This run uses the IHP SG13G2 PDK with a modified .lib file. The gates' delay, capacitance and power values were changed, so the results differ from those of the original IHP SG13G2. The other PDK files (.lef, .gds, wire RC) are unchanged.

## config.mk

```make
export PLATFORM = ihp-sg13g2
export DESIGN_NAME = data_sram_bridge
export DESIGN_NICKNAME = d
export VERILOG_FILES = /design/src/rtl/data_sram_bridge.sv
export SDC_FILE = /design/constraint.sdc
export NUM_CORES = 1
export LEC_CHECK = 0
export BUFFER_PORTS_ARGS = -buffer_cell sg13g2_buf_2
export CAP_MARGIN = 40
export CORE_AREA = 18 18 167 170
export DETAILED_ROUTE_END_ITERATION = 8
export DIE_AREA = 0 0 185 188
export GPL_ROUTABILITY_DRIVEN = 0
export GPL_TIMING_DRIVEN = 0
export LIB_FILES = /design/modified/sg13g2_stdcell_typ_1p20V_25C.lib
export PLACE_DENSITY_LB_ADDON = 0.12
export SLEW_MARGIN = 20
export SYNTH_ARGS = -nofsm -noshare
export SYNTH_HDL_FRONTEND = slang
export SYNTH_SLANG_ARGS = --single-unit
```

## constraint.sdc

```tcl
create_clock -name clk -period 0.85 [get_ports clk]
set_input_delay 0.085 -clock clk [delete_from_list [all_inputs] [get_ports clk]]
set_output_delay 0.085 -clock clk [all_outputs]
set_load 0.1 [all_outputs]
```

## src/rtl/data_sram_bridge.sv

```systemverilog
// MEM-stage data-SRAM to request/handshake bus bridge. It stalls the pipeline while an access
// is in flight, returns extended load data, and cancels or drains the access on a flush.
`timescale 1ns/1ps
module data_sram_bridge #(
  parameter int unsigned ADDR_W = 32,
  parameter int unsigned DATA_W = 32
) (
  input  logic              clk,
  input  logic              resetn,
  input  logic              in_valid,
  input  logic [3:0]        data_sram_wen,
  input  logic [DATA_W-1:0] data_sram_wdata,
  input  logic [ADDR_W-1:0] data_sram_addr,
  input  logic [2:0]        memR,
  input  logic              flush,
  output logic              bus_req,
  output logic              bus_wr,
  output logic [1:0]        bus_size,
  output logic [3:0]        bus_wstrb,
  output logic [ADDR_W-1:0] bus_addr,
  output logic [DATA_W-1:0] bus_wdata,
  input  logic              bus_addr_ok,
  input  logic              bus_data_ok,
  input  logic [DATA_W-1:0] bus_rdata,
  output logic              mem_stall,
  output logic [DATA_W-1:0] load_result,
  output logic              out_valid
);

  typedef enum logic [2:0] {StIdle, StReq, StWait, StDone, StDrain} state_e;

  state_e            state_q, state_d;
  logic [ADDR_W-1:0] addr_q, addr_d;
  logic [DATA_W-1:0] wdata_q, wdata_d;
  logic [3:0]        wstrb_q, wstrb_d;
  logic [2:0]        memr_q, memr_d;
  logic              wr_q, wr_d;
  logic [1:0]        size_q, size_d;
  logic [DATA_W-1:0] load_q, load_d;

  logic              access;
  logic              is_store;
  logic [1:0]        req_size;
  logic [7:0]        rd_byte;
  logic [15:0]       rd_half;
  logic [DATA_W-1:0] ext_data;

  assign is_store = (data_sram_wen != 4'b0000);
  assign access   = in_valid & (is_store | (memR != 3'b000));

  // A store takes priority over any load type presented alongside it.
  always_comb begin
    req_size = 2'd2;
    if (is_store) begin
      case (data_sram_wen)
        4'b0001, 4'b0010, 4'b0100, 4'b1000: req_size = 2'd0;
        4'b0011, 4'b0110, 4'b1100:          req_size = 2'd1;
        default:                            req_size = 2'd2;
      endcase
    end else begin
      case (memR)
        3'd1, 3'd2: req_size = 2'd0;
        3'd3, 3'd4: req_size = 2'd1;
        default:    req_size = 2'd2;
      endcase
    end
  end

  always_comb begin
    rd_byte  = bus_rdata[{addr_q[1:0], 3'b000} +: 8];
    rd_half  = bus_rdata[{addr_q[1], 4'b0000} +: 16];
    ext_data = bus_rdata;
    case (memr_q)
      3'd1:    ext_data = {{(DATA_W-8){rd_byte[7]}}, rd_byte};
      3'd2:    ext_data = {{(DATA_W-8){1'b0}}, rd_byte};
      3'd3:    ext_data = {{(DATA_W-16){rd_half[15]}}, rd_half};
      3'd4:    ext_data = {{(DATA_W-16){1'b0}}, rd_half};
      default: ext_data = bus_rdata;
    endcase
  end

  always_comb begin
    state_d = state_q;
    addr_d  = addr_q;
    wdata_d = wdata_q;
    wstrb_d = wstrb_q;
    memr_d  = memr_q;
    wr_d    = wr_q;
    size_d  = size_q;
    load_d  = load_q;
    case (state_q)
      StIdle: begin
        if (access && !flush) begin
          addr_d  = data_sram_addr;
          wdata_d = data_sram_wdata;
          wstrb_d = data_sram_wen;
          memr_d  = is_store ? 3'd0 : memR;
          wr_d    = is_store;
          size_d  = req_size;
          state_d = StReq;
        end
      end
      StReq: begin
        if (bus_addr_ok) begin
          if (flush) begin
            // Accepted request must complete on the bus; data is thrown away.
            state_d = bus_data_ok ? StIdle : StDrain;
          end else if (bus_data_ok) begin
            if (!wr_q) load_d = ext_data;
            state_d = StDone;
          end else begin
            state_d = StWait;
          end
        end else if (flush) begin
          state_d = StIdle;
        end
      end
      StWait: begin
        if (bus_data_ok) begin
          if (flush) begin
            state_d = StIdle;
          end else begin
            if (!wr_q) load_d = ext_data;
            state_d = StDone;
          end
        end else if (flush) begin
          state_d = StDrain;
        end
      end
      StDone:  state_d = StIdle;
      StDrain: if (bus_data_ok) state_d = StIdle;
      default: state_d = StIdle;
    endcase
  end

  always_ff @(posedge clk or negedge resetn) begin
    if (!resetn) begin
      state_q <= StIdle;
      addr_q  <= '0;
      wdata_q <= '0;
      wstrb_q <= '0;
      memr_q  <= '0;
      wr_q    <= 1'b0;
      size_q  <= '0;
      load_q  <= '0;
    end else begin
      state_q <= state_d;
      addr_q  <= addr_d;
      wdata_q <= wdata_d;
      wstrb_q <= wstrb_d;
      memr_q  <= memr_d;
      wr_q    <= wr_d;
      size_q  <= size_d;
      load_q  <= load_d;
    end
  end

  always_comb begin
    bus_req     = (state_q == StReq);
    bus_wr      = bus_req & wr_q;
    bus_size    = bus_req ? size_q : 2'd0;
    bus_wstrb   = bus_req ? wstrb_q : 4'd0;
    bus_addr    = bus_req ? addr_q : '0;
    bus_wdata   = bus_req ? wdata_q : '0;
    load_result = load_q;
    out_valid   = (state_q == StDone) & ~flush;
    // Reset gating keeps the pipeline free while resetn is held low.
    if (!resetn)                 mem_stall = 1'b0;
    else if (state_q == StDrain) mem_stall = 1'b1;
    else if (flush)              mem_stall = 1'b0;
    else                         mem_stall = access & (state_q != StDone);
  end

endmodule

```

## ihp-sg13g2_excerpts/config.mk

```make
# Excerpt of ihp-sg13g2/config.mk
# A value set with ?= is a default, which the design's own settings replace.
export DONT_USE_CELLS += \
sg13g2_lgcp_1 \
sg13g2_sighold \
sg13g2_slgcp_1 \
sg13g2_dfrbp_2
export IO_PLACER_V ?= Metal2
export IO_PLACER_H ?= Metal3
export MIN_ROUTING_LAYER    ?= Metal2
export MAX_ROUTING_LAYER    ?= Metal5
```

## ihp-sg13g2_excerpts/tech.lef

```lef
# Excerpt of ihp-sg13g2/lef/sg13g2_tech.lef
LAYER Metal2
  TYPE ROUTING ;
  DIRECTION VERTICAL ;
  PITCH 0.48 ;
  WIDTH 0.20 ;
END Metal2
LAYER Metal3
  TYPE ROUTING ;
  DIRECTION HORIZONTAL ;
  PITCH 0.42 ;
  WIDTH 0.20 ;
END Metal3
LAYER Metal4
  TYPE ROUTING ;
  DIRECTION VERTICAL ;
  PITCH 0.48 ;
  WIDTH 0.20 ;
END Metal4
LAYER Metal5
  TYPE ROUTING ;
  DIRECTION HORIZONTAL ;
  PITCH 0.42 ;
  WIDTH 0.20 ;
END Metal5
# Excerpt of ihp-sg13g2/lef/sg13g2_stdcell.lef
SITE CoreSite
  CLASS CORE ;
  SIZE 0.48 BY 3.78 ;
END CoreSite
```

## ihp-sg13g2_excerpts/setRC.tcl

```tcl
# Excerpt of ihp-sg13g2/setRC.tcl
# Resistance in kohm and capacitance in pF, per um of wire. Final timing uses extracted values instead.
set_layer_rc -layer Metal2 -resistance 2.53519E-03 -capacitance 1.69121E-04
set_layer_rc -layer Metal3 -resistance 1.54329E-03 -capacitance 1.82832E-04
set_layer_rc -layer Metal4 -resistance 6.31424E-04 -capacitance 1.66454E-04
set_layer_rc -layer Metal5 -resistance 6.84051E-04 -capacitance 8.57431E-05
set_wire_rc -signal -resistance 2.07259E-03 -capacitance 1.73072E-04
set_wire_rc -clock -resistance 2.48603E-03 -capacitance 1.44812E-04
```

## ihp-sg13g2_excerpts/modified/cells.lib

```liberty
/* modified .lib: these are not the original PDK's values */
/* An excerpt, not the whole library; the values are the modified ones that the flow read. It holds,
   for a selection of cell families, the type with the most instances after synthesis of the first
   run. Some cells of the worst setup path after layout of the first run are included. Some of that
   path's arcs have their delay table, with only the index points near the path's slews and loads.
   The other tables are samples, cut to their first index points. Other cells, attributes and tables
   are omitted. */
/* /design/modified/sg13g2_stdcell_typ_1p20V_25C.lib (modified) */
library (sg13g2_stdcell_typ_1p20V_25C) {
  delay_model : table_lookup;
  capacitive_load_unit (1,pf);
  leakage_power_unit : "1pW";
  time_unit : "1ns";
  voltage_unit : "1V";
  nom_voltage : 1.2;
  power_lut_template (POWER_7x7ds1) {
    variable_1 : input_transition_time;
    variable_2 : total_output_net_capacitance;
  }
  lu_table_template (TIMING_DELAY_7x7ds1) {
    variable_1 : input_net_transition;
    variable_2 : total_output_net_capacitance;
  }
  power_lut_template (passive_POWER_7x1ds1) {
    variable_1 : input_transition_time;
  }
  cell (sg13g2_a221oi_1) {
    area : 14.5152;
    cell_leakage_power : 206.791;
    pin (Y) {
      direction : "output";
      function : "!((A1*A2)+(B1*B2)+C1)";
      timing () {
        related_pin : "A1";
        timing_sense : negative_unate;
        timing_type : combinational;
        cell_rise (TIMING_DELAY_7x7ds1) {
          index_1 ("0.0186, 0.0966");
          index_2 ("0.001, 0.0234");
          values ( \
            "0.0971789, 0.279689", \
            "0.122975, 0.307398" \
          );
        }
      }
    }
    pin (A1) {
      direction : "input";
      capacitance : 0.00272923;
    }
    pin (A2) {
      direction : "input";
      capacitance : 0.00276227;
    }
    pin (B1) {
      direction : "input";
      capacitance : 0.00269057;
    }
    pin (B2) {
      direction : "input";
      capacitance : 0.00277894;
    }
    pin (C1) {
      direction : "input";
      capacitance : 0.00262743;
    }
  }
  cell (sg13g2_and2_1) {
    area : 9.072;
    cell_leakage_power : 260.083;
    pin (X) {
      direction : "output";
      function : "(A*B)";
      internal_power () {
        related_pin : "B";
        rise_power (POWER_7x7ds1) {
          index_1 ("0.0186, 0.0966");
          index_2 ("0.001, 0.0234");
          values ( \
            "0.0145417, 0.0152907", \
            "0.0140829, 0.0147534" \
          );
        }
      }
    }
    pin (A) {
      direction : "input";
      capacitance : 0.0019832;
    }
    pin (B) {
      direction : "input";
      capacitance : 0.00197817;
    }
  }
  cell (sg13g2_and2_2) {
    area : 10.8864;
    pin (X) {
      direction : "output";
      function : "(A*B)";
      timing () {
        related_pin : "A";
        timing_sense : positive_unate;
        timing_type : combinational;
        cell_rise (TIMING_DELAY_7x7ds1) {
          index_1 ("0.0186, 0.0966");
          index_2 ("0.001, 0.0468, 0.078");
          values ( \
            "0.0804391, 0.156709, 0.199838", \
            "0.116073, 0.193168, 0.236296" \
          );
        }
      }
    }
    pin (A) {
      direction : "input";
      capacitance : 0.00198014;
    }
    pin (B) {
      direction : "input";
      capacitance : 0.00199151;
    }
  }
  cell (sg13g2_buf_2) {
    area : 9.072;
    cell_leakage_power : 337.674;
    pin (X) {
      direction : "output";
      function : "A";
      timing () {
        related_pin : "A";
        timing_sense : positive_unate;
        timing_type : combinational;
        cell_rise (TIMING_DELAY_7x7ds1) {
          index_1 ("0.0186, 0.0966");
          index_2 ("0.001, 0.0468");
          values ( \
            "0.045976, 0.103486", \
            "0.0766769, 0.135073" \
          );
        }
      }
    }
    pin (A) {
      direction : "input";
      capacitance : 0.00220018;
    }
  }
  cell (sg13g2_dfrbpq_1) {
    area : 48.9888;
    cell_leakage_power : 1056.77;
    pin (Q) {
      direction : "output";
      function : "IQ";
    }
    pin (CLK) {
      direction : "input";
      capacitance : 0.00276968;
      internal_power () {
        rise_power (passive_POWER_7x1ds1) {
          index_1 ("0.0186, 0.0966");
          values ( \
            "0.0204366, 0.0197219" \
          );
        }
      }
    }
    pin (D) {
      direction : "input";
      capacitance : 0.00141962;
    }
    pin (RESET_B) {
      direction : "input";
      capacitance : 0.00508666;
    }
    ff (IQ,IQN) {
      clear : "RESET_B'";
      clocked_on : "CLK";
      next_state : "D";
    }
  }
  cell (sg13g2_dfrbpq_2) {
    area : 50.8032;
    pin (Q) {
      direction : "output";
      function : "IQ";
      timing () {
        related_pin : "CLK";
        timing_sense : non_unate;
        timing_type : rising_edge;
        cell_fall (TIMING_DELAY_7x7ds1) {
          index_1 ("0.0186, 0.0966");
          index_2 ("0.001, 0.0468, 0.078");
          values ( \
            "0.118425, 0.16271, 0.187602", \
            "0.145105, 0.189339, 0.214257" \
          );
        }
      }
    }
    pin (CLK) {
      direction : "input";
      capacitance : 0.00277906;
    }
    pin (D) {
      direction : "input";
      capacitance : 0.00142328;
    }
    pin (RESET_B) {
      direction : "input";
      capacitance : 0.00513072;
    }
    ff (IQ,IQN) {
      clear : "RESET_B'";
      clocked_on : "CLK";
      next_state : "D";
    }
  }
  cell (sg13g2_inv_1) {
    area : 5.4432;
    cell_leakage_power : 93.2447;
    pin (Y) {
      direction : "output";
      function : "!(A)";
    }
    pin (A) {
      direction : "input";
      capacitance : 0.00306817;
    }
  }
  cell (sg13g2_inv_4) {
    area : 10.8864;
    pin (Y) {
      direction : "output";
      function : "!(A)";
      timing () {
        related_pin : "A";
        timing_sense : negative_unate;
        timing_type : combinational;
        cell_rise (TIMING_DELAY_7x7ds1) {
          index_1 ("0.0186, 0.0966");
          index_2 ("0.001, 0.0936");
          values ( \
            "0.0137022, 0.0692159", \
            "0.0254741, 0.103996" \
          );
        }
      }
    }
    pin (A) {
      direction : "input";
      capacitance : 0.0120066;
    }
  }
  cell (sg13g2_mux2_1) {
    area : 18.144;
    cell_leakage_power : 502.532;
    pin (X) {
      direction : "output";
      function : "(!S*A0)+(S*A1)";
      timing () {
        related_pin : "A0";
        timing_sense : positive_unate;
        timing_type : combinational;
        cell_rise (TIMING_DELAY_7x7ds1) {
          index_1 ("0.0186, 0.0966");
          index_2 ("0.001, 0.0234");
          values ( \
            "0.0536561, 0.101618", \
            "0.0777754, 0.125964" \
          );
        }
      }
      internal_power () {
        related_pin : "S";
        rise_power (POWER_7x7ds1) {
          index_1 ("0.0186, 0.0966");
          index_2 ("0.001, 0.0234");
          values ( \
            "0.0114367, 0.0119163", \
            "0.0113216, 0.0117769" \
          );
        }
      }
    }
    pin (A0) {
      direction : "input";
      capacitance : 0.00264152;
    }
    pin (A1) {
      direction : "input";
      capacitance : 0.00274038;
    }
    pin (S) {
      direction : "input";
      capacitance : 0.00479779;
    }
  }
  cell (sg13g2_nand2_1) {
    area : 7.2576;
    cell_leakage_power : 188.49;
    pin (Y) {
      direction : "output";
      function : "!(A*B)";
    }
    pin (A) {
      direction : "input";
      capacitance : 0.00230874;
    }
    pin (B) {
      direction : "input";
      capacitance : 0.0023825;
    }
  }
  cell (sg13g2_nand2_2) {
    area : 10.8864;
    pin (Y) {
      direction : "output";
      function : "!(A*B)";
      timing () {
        related_pin : "A";
        timing_sense : negative_unate;
        timing_type : combinational;
        cell_fall (TIMING_DELAY_7x7ds1) {
          index_1 ("0.0186, 0.0966, 0.174");
          index_2 ("0.001, 0.0468");
          values ( \
            "0.0235951, 0.109214", \
            "0.0413646, 0.144402", \
            "0.0513905, 0.174967" \
          );
        }
      }
    }
    pin (A) {
      direction : "input";
      capacitance : 0.0044733;
    }
    pin (B) {
      direction : "input";
      capacitance : 0.0045705;
    }
  }
  cell (sg13g2_nor2_1) {
    area : 7.2576;
    cell_leakage_power : 180.773;
    pin (Y) {
      direction : "output";
      function : "!(A+B)";
    }
    pin (A) {
      direction : "input";
      capacitance : 0.00343597;
    }
    pin (B) {
      direction : "input";
      capacitance : 0.00329854;
    }
  }
  cell (sg13g2_nor2_2) {
    area : 10.8864;
    pin (Y) {
      direction : "output";
      function : "!(A+B)";
      timing () {
        related_pin : "A";
        timing_sense : negative_unate;
        timing_type : combinational;
        cell_rise (TIMING_DELAY_7x7ds1) {
          index_1 ("0.0186, 0.0966, 0.174");
          index_2 ("0.0234, 0.039");
          values ( \
            "0.0860244, 0.122764", \
            "0.110887, 0.148271", \
            "0.130191, 0.169756" \
          );
        }
      }
    }
    pin (A) {
      direction : "input";
      capacitance : 0.00655775;
    }
    pin (B) {
      direction : "input";
      capacitance : 0.00633288;
    }
  }
  cell (sg13g2_o21ai_1) {
    area : 9.072;
    cell_leakage_power : 272.276;
    pin (Y) {
      direction : "output";
      function : "!((A1+A2)*B1)";
      timing () {
        related_pin : "A1";
        timing_sense : negative_unate;
        timing_type : combinational;
        cell_rise (TIMING_DELAY_7x7ds1) {
          index_1 ("0.0186, 0.0966");
          index_2 ("0.001, 0.0234");
          values ( \
            "0.0641678, 0.214682", \
            "0.0915344, 0.245791" \
          );
        }
      }
    }
    pin (A1) {
      direction : "input";
      capacitance : 0.00300068;
    }
    pin (A2) {
      direction : "input";
      capacitance : 0.00297313;
    }
    pin (B1) {
      direction : "input";
      capacitance : 0.00285657;
    }
  }
  cell (sg13g2_or3_1) {
    area : 12.7008;
    cell_leakage_power : 152.404;
    pin (X) {
      direction : "output";
      function : "(A+B+C)";
      timing () {
        related_pin : "A";
        timing_sense : positive_unate;
        timing_type : combinational;
        cell_rise (TIMING_DELAY_7x7ds1) {
          index_1 ("0.0186, 0.0966");
          index_2 ("0.001, 0.0234");
          values ( \
            "0.0542274, 0.111045", \
            "0.0885713, 0.145721" \
          );
        }
      }
    }
    pin (A) {
      direction : "input";
      capacitance : 0.00223104;
    }
    pin (B) {
      direction : "input";
      capacitance : 0.00217376;
    }
    pin (C) {
      direction : "input";
      capacitance : 0.00206665;
    }
  }
  cell (sg13g2_xor2_1) {
    area : 14.5152;
    cell_leakage_power : 284.618;
    pin (X) {
      direction : "output";
      function : "(A^B)";
      timing () {
        related_pin : "A";
        timing_sense : non_unate;
        timing_type : combinational;
        cell_rise (TIMING_DELAY_7x7ds1) {
          index_1 ("0.0186, 0.0966");
          index_2 ("0.001, 0.0234, 0.039");
          values ( \
            "0.0510918, 0.16588, 0.244499", \
            "0.0759855, 0.194677, 0.273551" \
          );
        }
      }
    }
    pin (A) {
      direction : "input";
      capacitance : 0.00557291;
    }
    pin (B) {
      direction : "input";
      capacitance : 0.00498154;
    }
  }
}
```

(results with the modified .lib)
### Cells and area after synthesis of the first run, for the excerpt's cell types

Instances and area:

| cell type | count | area of all instances (um2) |
|---|---|---|
| dfrbpq_1 | 109 | 5339.8 |
| and2_1 | 80 | 725.8 |
| mux2_1 | 71 | 1288.2 |
| nand2_1 | 45 | 326.6 |
| o21ai_1 | 24 | 217.7 |
| a221oi_1 | 19 | 275.8 |
| inv_1 | 17 | 92.5 |
| nor2_1 | 15 | 108.9 |
| buf_2 | 14 | 127.0 |
| nand2_2 | 11 | 119.8 |
| nor2_2 | 4 | 43.5 |
| xor2_1 | 3 | 43.5 |
| or3_1 | 2 | 25.4 |
| inv_4 | 1 | 10.9 |
| types not in the excerpt (18) | 127 | 1537.9 |
| total | 542 | 10283.3 |

### Slew, load and delay along the final worst setup path of the first run

Extracted parasitics: loads include the wires, and delays are computed at the effective capacitance, not at the whole load.

| launch | value |
|---|---|
| path type | register to output |
| launch clock arrival | 0.2224 ns |

Arc by arc:

| cell type | pins | edges | input wire delay (ns) | input slew (ns) | fanout | output load (pF) | arc delay (ns) | arrival at the output (ns) |
|---|---|---|---|---|---|---|---|---|
| dfrbpq_2 | CLK->Q | rise->fall | 0.0000 | 0.0221 | 4 | 0.0350 | 0.1518 | 0.3742 |
| inv_4 | A->Y | fall->rise | 0.0013 | 0.0474 | 4 | 0.0227 | 0.0329 | 0.4084 |
| nand2_2 | A->Y | rise->fall | 0.0002 | 0.0280 | 2 | 0.0131 | 0.0488 | 0.4574 |
| nor2_2 | A->Y | fall->rise | 0.0001 | 0.0435 | 2 | 0.0251 | 0.0978 | 0.5553 |
| buf_2 | A->X | rise->rise | 0.0006 | 0.0954 | 2 | 0.0141 | 0.0928 | 0.6487 |
| buf_8 | A->X | rise->rise | 0.0002 | 0.0341 | 5 | 0.0420 | 0.0648 | 0.7137 |
| buf_1 | A->X | rise->rise | 0.0009 | 0.0276 | 3 | 0.0199 | 0.0893 | 0.8039 |
| and2_2 | A->X | rise->rise | 0.0003 | 0.0726 | 1 | 0.0254 | 0.1457 | 0.9499 |
| buf_16 | A->X | rise->rise | 0.0007 | 0.0667 | 1 | 0.1047 | 0.0812 | 1.0318 |

| end of the path | value |
|---|---|
| arrival time | 1.0334 ns |
| required time | 0.7650 ns |
| path slack | -0.2684 ns |

(results with the modified .lib)
==> flow_summary.toml, run 1 <==
[timing]
timing.final.hold_violations = 0
final.period_utilization = 1.316
fanout_violations = 1
final.min_clock_period_ns = 1.118
fmax_mhz = 894.1
tightestPinTransition_ns = 0.3079
worst_slew_margin_rel = 0.8772
final_critical_path_setup_slack_ns = -0.2684
timing.final.max_slew_violations = 0
rsz0062_at_grt = "true"
finalSetupViolations = 179
hold-worst-slack_ns = 0.03293
timing.clock.skew_ns = 0.004830

[pwr]
peakVddDrop_mv = 57.40
finalPower_mw = 56.25
static_power_due_to_leakage_nw = 861.3
pwr_density_cell_mw_per_mm2 = 2969

[routing]
post_detailed_route_via_to_cell_ratio = 6.642
dr_total_vias = 6277
detailedRoute.firstIterationViolations = 592
antenna_violating_nets_post_route = 0
metal3_wirelength_mm = 15.44
routedLengthmetal2_mm = 21.08
wl_per_cell_um = 41.42
metal4RoutedLength_mm = 2.599
drc_errors = 0
highest-signal-layer = "Metal5"
routed_wl_mm = 39.14
detailedRoute.firstPassIterationCount = 5

[yosys]
yosysSeqAreaShare = 0.5193
number_of_nets_in_the_synthesized_netlist = 651
synth.top_cells.by_area = "sg13g2_dfrbpq_1 52%, sg13g2_mux2_1 13%, sg13g2_and2_1 7.1%, sg13g2_nand2_1 3.2%, sg13g2_buf_8 2.8%"
ys_warn_count = 1
synth_largest_area_cell = "sg13g2_dfrbpq_1"
mappedNetlistArea_mm2 = 0.01028
netlist-cell-type-count = 32
mean_post_synth_cell_area_um2 = 18.97
yosys_register_bits = 109
yosys.area.top_type_share = 0.5193
number_of_cells_produced_by_synthesis = 542

[setup_path]
crit_required_ns = 0.76
r2r_setup_slack_ns = -0.21
reg2reg_to = "load_result[17]"
timing.setup.critical_path_class = "reg -> out"
timing.critical_path.to_type = "output pin"
rr_worst_depth = 11
cp.arrival_ns = 1.03
start_kind = "flop"
critical_path_peak_fanout = 5
worstSetupStartpoint = "state_q[1]"
critical_path.endpoint = "bus_size[1]"
beginning_of_the_worst_register_to_register_path = "state_q[1]"

[global_route]
track_usage = 0.1258
grt_pass1_vias = 6027
grt_first_pass_wirelength_mm = 48.35
largest_net_degree_at_the_start_of_global_routing = 17
globalRoute.totalOverflow = 0
initial_antenna_violation_count = 0

[floorplanning]
floorplan.die.width_um = 185
floorplan.core_area_mm2 = 0.02187
fp-row-count = 39
die_area_mm2 = 0.03478
die_h_um = 188
floorplan.io_pins = 215
floorplan.initialDensity = 0.4703
floorplan.tapcells = 0

[clock_network]
worstSkewPairLatency_ns = 0.22
clock_sink_count = 109
ctsRootBufferMaster = "sg13g2_buf_8"
clock_tree.htree_level_count = 4
inserted_clock_buffers = 17
clk_path_buf_depth = 2
cts_tree = "built"
clkTransAtPathRegs_ns = 0.02

[hold_path]
hold_path.class = "in -> reg"

[placed_design]
dp_hpwl_mm = 20.91
port_buffers = 208

[finish]
area_delta_synth_final_pct = 84.23
n_fill_cell = 558
ratio_of_cells_with_drive_above_1_in_the_final_layout = 0.4709
antenna-diode-count = 0
final_net_count = 1053

[flow_run]
max_cap_violations = 0

[status]
failed_checks = "max-fanout violations, negative setup slack"
status = "complete, but fails checks"
per-stage QoR:
stage	std cells	setup slack, ns	instance area [um^2]	utilization	setup TNS, ns
4_1_cts	920	-0.2517	17540	0.8020	-19.85
3_5_place_dp	801	-0.5203	12690	0.5804	-44.92
6_report	945	-0.2684	18950	0.8665	-27.73
3_3_place_gp	750	-0.7609	12320	0.5634	-66.94
2_1_floorplan	542	-0.2620	10430	-	-0.7775
5_1_grt	945	-0.3247	18950	0.8665	-37.35
metal layers:
layer / track usage / up-vias
Metal5: 0 / -
Metal4: 0.009805 / 4
Metal3: 0.1843 / 403
Metal2: 0.3239 / 3107
Metal1: - / 2763
synthesized netlist by cell type:
master	n
sg13g2_nor2_1	15
sg13g2_xnor2_1	1
sg13g2_or3_1	2
sg13g2_a21oi_1	18
sg13g2_a22oi_1	19
sg13g2_buf_8	12
sg13g2_and2_1	80
sg13g2_nand3_1	4
sg13g2_nand3b_1	2
sg13g2_buf_1	13
sg13g2_buf_4	9
sg13g2_nand2_1	45
sg13g2_a21o_1	16
sg13g2_nor4_2	1
sg13g2_nor4_1	2
sg13g2_a21oi_2	11
sg13g2_o21ai_1	24
sg13g2_nand4_1	1
sg13g2_inv_1	17
sg13g2_mux2_1	71
sg13g2_a221oi_1	19
sg13g2_buf_2	14
sg13g2_and3_1	1
sg13g2_dfrbpq_1	109
sg13g2_nor2b_1	5
sg13g2_inv_4	1
sg13g2_or2_1	2
sg13g2_nand2b_1	2
sg13g2_xor2_1	3
sg13g2_nand2_2	11
sg13g2_nor2_2	4
sg13g2_nor3_1	8
worst min path at each step:
| stage | endpoint | cells past startpoint | from | slack (ns) |
|---|---|---|---|---|
| after global routing | wstrb_q[0] | 2 | data_sram_wen[0] | 0.008 |
| after global placement | load_result[6] | 2 | load_result[6] | 0.20 |
| after CTS | wstrb_q[0] | 2 | data_sram_wen[0] | 0.002 |
| after floorplan | state_q[2] | 1 | bus_data_ok | 0.13 |
| after detailed placement | size_q[0] | 2 | size_q[0] | 0.20 |
| final | wstrb_q[1] | 2 | data_sram_wen[1] | 0.03 |
cells by family (layout without fill, tap and decap cells):
group	after synthesis	in the layout	share of synthesized area
AND/OR/NAND/NOR	185	185	0.1588
flip-flops	109	109	0.5193
XOR/XNOR	4	4	0.005646
multiplexers	71	71	0.1253
AO/OA/AOI/OAI	107	107	0.1192
buffers and inverters	66	469	0.07181
registers in the layout (all words and copies together), names as in the netlist:
register     cells
size_q           2
load_result     32
addr_q          32
wr_q             1
wstrb_q          4
memr_q           3
state_q          3
wdata_q         32
placed cells by master, fill, tap and decap left out, drive strengths merged:
| master | instances |
|---|---|
| buf | 383 |
| dfrbpq | 109 |
| and2 | 80 |
| mux2 | 71 |
| dlygate4sd3 | 65 |
| nand2 | 56 |
| a21oi | 29 |
| o21ai | 24 |
| inv | 21 |
| a22oi | 19 |
| a221oi | 19 |
| nor2 | 19 |
| a21o | 16 |
| nor3 | 8 |
| nor2b | 5 |
| nand3 | 4 |
| xor2 | 3 |
| nor4 | 3 |
| nand2b | 2 |
| nand3b | 2 |
| or2 | 2 |
| or3 | 2 |
| nand4 | 1 |
| xnor2 | 1 |
| and3 | 1 |
critical path, cell delays in order, from the launching register on:
cell             delay (ns)
sg13g2_dfrbpq_2        0.15
sg13g2_inv_4           0.03
sg13g2_nand2_2         0.05
sg13g2_nor2_2          0.10
sg13g2_buf_2           0.09
sg13g2_buf_8           0.06
sg13g2_buf_1           0.09
sg13g2_and2_2          0.15
sg13g2_buf_16          0.08
cell type report:
class                      count  area [um^2]  area share
clock buffer                  17        749.3     0.03955
clock inverter                 3        16.33   0.0008619
buffer                        38        834.6     0.04405
sequential                   109         5347      0.2822
timing repair buffer         393         7493      0.3955
inverter                      18        105.2    0.005554
multi-input combinational    367         4400      0.2322
power by group:
part	total [mW]	internal [mW]	switching, mW
clock network	6.36	4.83	1.53
registers	20.0	18.9	1.03
logic	29.9	17.4	12.5
repair_timing:
item / 4_1_cts / 5_1_grt
hold buffers: 64 / 1
setup buffers: 38 / 34
resized for setup: 314 / 106
endpoints found under the setup margin: 163 / 181
pin swaps: 68 / 18
endpoints found under the hold margin: 64 / 1
Note: power is estimated with default switching activity, not from simulation.
==> run 2, diff against run 1 <==
--- a/constraint.sdc
+++ b/constraint.sdc
@@ -3,2 +3,2 @@
 set_output_delay 0.085 -clock clk [all_outputs]
-set_load 0.1 [all_outputs]
+set_load 0.01 [all_outputs]
(results with the modified .lib)
==> run 2 against run 1 <==
Compared with the run above:
- the flow still finishes with violations (max-fanout violations, negative setup slack)
- combinational power decreased by 54%
- non-clock buffer count shrank 3
- largest cell class unchanged
- utilization decreased by 13 points
- register-to-register slack gained 0.07 ns
- routed wire length decreased by 26%
- critical path depth stayed put
- final area decreased by 15%
- sequential power barely moved
- highest routed layer unchanged
- clock power decreased by 3%
==> flow_summary.toml, run 2 (synthesis results as in run 1) <==
[timing]
finalSetupViolations = 102
timing.final.hold_violations = 0
hold-worst-slack_ns = 0.007046
timing.clock.skew_ns = 0.01352
tightestPinTransition_ns = 0.2394
final.period_utilization = 1.189
timing.final.max_slew_violations = 0
worst_slew_margin_rel = 0.9045
final_critical_path_setup_slack_ns = -0.1603
fanout_violations = 1
rsz0062_at_grt = "true"
final.min_clock_period_ns = 1.010
fmax_mhz = 989.8

[setup_path]
crit_required_ns = 0.76
rr_worst_depth = 10
start_kind = "flop"
timing.setup.critical_path_class = "reg -> out"
timing.critical_path.to_type = "output pin"
r2r_setup_slack_ns = -0.14
cp.arrival_ns = 0.93
critical_path_peak_fanout = 6

[routing]
routed_wl_mm = 28.77
drc_errors = 0
dr_total_vias = 5575
post_detailed_route_via_to_cell_ratio = 5.918
detailedRoute.firstPassIterationCount = 5
antenna_violating_nets_post_route = 0
detailedRoute.firstIterationViolations = 352
wl_per_cell_um = 30.54

[global_route]
grt_first_pass_wirelength_mm = 40.71
globalRoute.totalOverflow = 0
grt_pass1_vias = 5609
initial_antenna_violation_count = 0
largest_net_degree_at_the_start_of_global_routing = 17
track_usage = 0.1035

[pwr]
static_power_due_to_leakage_nw = 890.1
peakVddDrop_mv = 32.73
pwr_density_cell_mw_per_mm2 = 2462

[finish]
antenna-diode-count = 0
n_fill_cell = 858
most-common-layout-cells = "223 x sg13g2_buf_2, 104 x sg13g2_dfrbpq_1, 80 x sg13g2_and2_1"
layout_commonest_cell = "sg13g2_buf_2"
ratio_of_cells_with_drive_above_1_in_the_final_layout = 0.3832
area_delta_synth_final_pct = 57.29
multiInputGateArea_mm2 = 0.004273
ff_latch_area_mm2 = 0.005349
finalInstanceArea_mm2 = 0.01618
final_net_count = 1050

[hold_path]
hold_path.class = "in -> reg"
worstHoldPathCells = 2

[clock_network]
clk_path_buf_depth = 2
clock_tree.htree_level_count = 4
ctsRootBufferMaster = "sg13g2_buf_8"
clkTransAtPathRegs_ns = 0.02
worstSkewPairLatency_ns = 0.23
clock_sink_count = 109
cts_tree = "built"
inserted_clock_buffers = 17

[flow_run]
max_cap_violations = 0

[placed_design]
dp_hpwl_mm = 20.42
postPlaceCellArea_mm2 = 0.01253
port_buffers = 208
pre_cts_slack_ns = -0.3816

[floorplanning]
die_area_mm2 = 0.03478
die_h_um = 188
floorplan.initialDensity = 0.4703
floorplan.die.width_um = 185
floorplan.core_area_mm2 = 0.02187
floorplan.tapcells = 0
fp-row-count = 39
floorplan.io_pins = 215

[status]
status = "complete, but fails checks"
failed_checks = "max-fanout violations, negative setup slack"
==> run 2: cell type report <==
cell class	count	area share
clock inverters	3	0.001010
multi-input cells	367	0.2642
clock buffers	17	0.04633
flip-flops and latches	109	0.3307
inverters	18	0.006618
repair buffers	385	0.2894
plain buffers	43	0.06181
==> run 2: path summary, 6_finish.rpt <==
path / startpoint / endpoint
max: state_q[1] / bus_addr[24]
min: data_sram_wdata[25] / wdata_q[25]
max reg2reg: memr_q[0] / load_result[2]
min reg2reg: load_result[3] / load_result[3]
max in group asynchronous: resetn / state_q[0]
min in group asynchronous: resetn / load_result[4]
==> run 2: where the power goes <==
part           switching, mW  internal, mW  total (mW)
sequential             0.813          19.0        19.8
combinational           3.83          10.0        13.9
clock                   1.38          4.82        6.20
==> run 2: routing by layer <==
layer | GRT usage | routed length, um | vias to the layer above
Metal5 | 0 | 1 | -
Metal4 | 0.003268 | 1279 | 2
Metal3 | 0.1607 | 12190 | 214
Metal2 | 0.2597 | 15300 | 2598
Metal1 | - | - | 2761
==> run 2: worst max-delay path: stages, from the launching register on <==
cell	delay [ns]
sg13g2_dfrbpq_2	0.14
sg13g2_inv_4	0.03
sg13g2_nand2_2	0.05
sg13g2_nor2_2	0.08
sg13g2_buf_8	0.10
sg13g2_buf_16	0.07
sg13g2_buf_8	0.05
sg13g2_and2_1	0.11
sg13g2_buf_2	0.08
==> run 2: per-stage QoR <==
step,power [mW],std cells,utilization,TNS [ns]
after global placement,28.34,750,0.5566,-60.61
after CTS,37.96,910,0.7028,-10.04
final,39.82,942,0.7398,-11.31
after global routing,40.90,942,0.7398,-18.91
after floorplan,24.64,542,-,0
after detailed placement,28.75,800,0.5732,-36.26
==> run 2: what timing repair did <==
item                                   in CTS  in global routing
pin swaps                                  46                 49
setup endpoints to repair                 163                165
setup buffers                              38                 35
resized for setup                         117                 61
endpoints found under the hold margin      56                  3
hold buffers                               56                  3
==> run 3, diff against run 2 <==
==> constraint.sdc (replaced) <==
create_clock -name clk -period 0.85 [get_ports clk]
set_input_delay 0.1275 -clock clk [delete_from_list [all_inputs] [get_ports clk]]
set_output_delay 0.1275 -clock clk [all_outputs]
set_load 0.01 [all_outputs]
(results with the modified .lib)
==> run 3 against run 2 <==
Compared with the run above:
- the flow still finishes with violations (max-fanout violations, negative setup slack)
- global-route usage is 0.38 points lower
- via count fell by 6.1%
- utilization shrank 0.20 points
- largest power group unchanged
- highest routed layer unchanged
==> flow_summary.toml, run 3 (synthesis results as in run 1) <==
[timing]
final_critical_path_setup_slack_ns = -0.1629
worst_slew_margin_rel = 0.9119
tightestPinTransition_ns = 0.2209
rsz0062_at_grt = "true"
final.period_utilization = 1.192
timing.final.hold_violations = 0
final.min_clock_period_ns = 1.013
fanout_violations = 1
fmax_mhz = 987.3
timing.final.max_slew_violations = 0
final_layout_setup_total_negative_slack_ns = -21.01
timing.clock.skew_ns = 0.003303
finalSetupViolations = 178

[clock_network]
worstSkewPairLatency_ns = 0.22
cts_tree = "built"
clkTransAtPathRegs_ns = 0.02
ctsRootBufferMaster = "sg13g2_buf_8"
clock_tree.htree_level_count = 4
inserted_clock_buffers = 17
holdBufCountCts = 0
clk_path_buf_depth = 2
clock_sink_count = 109

[finish]
n_fill_cell = 914
layout_commonest_cell = "sg13g2_buf_2"
antenna-diode-count = 0
most-common-layout-cells = "227 x sg13g2_buf_2, 104 x sg13g2_dfrbpq_1, 80 x sg13g2_and2_1"
final_net_count = 1002
area_delta_synth_final_pct = 56.86
finish.cell_count_without_fillers = 894
ratio_of_cells_with_drive_above_1_in_the_final_layout = 0.4340
finalInstanceArea_mm2 = 0.01613

[placed_design]
postPlaceCellArea_mm2 = 0.01276
dp_hpwl_mm = 20.55
port_buffers = 208
dpl_cells = 801

[floorplanning]
die_area_mm2 = 0.03478
die_h_um = 188
fp-row-count = 39
floorplan.io_pins = 215
floorplan.die.width_um = 185
floorplan.tapcells = 0
floorplan.initialDensity = 0.4703
floorplan.core_area_mm2 = 0.02187

[routing]
post_detailed_route_via_to_cell_ratio = 5.853
dr_total_vias = 5233
antenna_violating_nets_post_route = 0
wl_per_cell_um = 30.75
routed_wl_mm = 27.49
routedLengthmetal2_mm = 14.07
detailedRoute.firstPassIterationCount = 5
detailedRoute.firstIterationViolations = 369
metal3_wirelength_mm = 12.34
metal4RoutedLength_mm = 1.066
drc_errors = 0

[setup_path]
beginning_of_the_worst_register_to_register_path = "state_q[1]"
worstSetupPathDepth = 9
timing.critical_path.to_type = "output pin"
timing.critical_path.slowest_cell_delay_ns = 0.15
cp.buffers_inverters = 6
worstSetupStartpoint = "state_q[1]"
rr_worst_depth = 10
cp.arrival_ns = 0.89
reg2reg_to = "load_result[1]"
critical_path_peak_fanout = 8
crit_chain = "inv_4 > nand2_2 > nor2_2 > buf_2 > buf_8 > buf_16 > buf_16 > and2_1 > buf_2"
start_kind = "flop"
timing.setup.critical_path_class = "reg -> out"
r2r_setup_slack_ns = -0.16
crit_required_ns = 0.72
slowest_stage = "sg13g2_dfrbpq_2"
crit_family = "buffers and inverters"

[global_route]
track_usage = 0.09966
largest_net_degree_at_the_start_of_global_routing = 17
initial_antenna_violation_count = 0
globalRoute.totalOverflow = 0
grt_first_pass_wirelength_mm = 39.30
grt_pass1_vias = 5404

[pwr]
static_power_due_to_leakage_nw = 884.0
pwr_density_cell_mw_per_mm2 = 2477
peakVddDrop_mv = 46.33

[status]
status = "complete, but fails checks"
failed_checks = "max-fanout violations, negative setup slack"

[hold_path]
worstHoldPathCells = 2
hold_path.class = "in -> reg"
timing.hold.worst.start = "bus_data_ok"
min_to = "state_q[2]"

[flow_run]
max_cap_violations = 0
==> run 3: worst max-delay path by stage <==
stage	to	slack, ns
global route	load_result[16]	-0.26
floorplan	addr_q[0]	0.002
detailed placement	bus_wdata[21]	-0.41
global placement	mem_stall	-0.68
finish	bus_wdata[21]	-0.16
CTS	bus_wdata[21]	-0.20
==> run 3: worst register-to-register path, stage by stage, from the launching register on <==
cell             delay [ns]
sg13g2_dfrbpq_2        0.15
sg13g2_inv_4           0.03
sg13g2_buf_1           0.07
sg13g2_o21ai_1         0.11
sg13g2_nand4_1         0.10
sg13g2_buf_2           0.11
sg13g2_buf_8           0.07
sg13g2_buf_16          0.06
sg13g2_buf_4           0.06
sg13g2_buf_8           0.06
sg13g2_o21ai_1         0.09
==> run 3: layer usage <==
metal / up-vias / GRT usage / part of all wire
Metal4: 4 / 0.0007542 / 0.039
Metal5: - / 0 / 0.00044
Metal3: 200 / 0.1619 / 0.45
Metal2: 2372 / 0.2436 / 0.51
Metal1: 2657 / - / -
==> run 3: where the power goes <==
group,internal [mW],switching [mW]
Combinational,10.3,3.72
Clock,4.82,1.39
Sequential,18.9,0.760
Total,34.1,5.87
==> run 3: layout make-up <==
| cell class | count | area, um^2 | share of cell area |
|---|---|---|---|
| clock inverter | 3 | 16.33 | 0.001012 |
| timing repair buffer | 342 | 4801 | 0.2976 |
| buffer | 38 | 818.3 | 0.05073 |
| clock buffer | 17 | 749.3 | 0.04645 |
| multi-input combinational | 367 | 4293 | 0.2661 |
| inverter | 18 | 105.2 | 0.006523 |
| sequential | 109 | 5349 | 0.3316 |
==> run 3: repair_timing <==
item                                    4_1_cts  5_1_grt
setup buffers                                38       53
gates resized for setup                     123      133
endpoints found under the setup margin      179      177
cloned                                        0        0
pin swaps                                    31       29
endpoints found under the hold margin         0        0
==> run 3: stage by stage <==
| stage | hold slack (ns) | total power [mW] | utilization | worst slack (ns) |
|---|---|---|---|---|
| floorplan | 0.1683 | 24.88 | - | 0.002232 |
| global placement | 0.1988 | 28.54 | 0.5664 | -0.6788 |
| detailed placement | 0.2012 | 28.99 | 0.5834 | -0.4055 |
| CTS | 0.01868 | 37.75 | 0.6683 | -0.1979 |
| global route | 0.01356 | 41.10 | 0.7378 | -0.2576 |
| finish | 0.02922 | 39.97 | 0.7378 | -0.1629 |
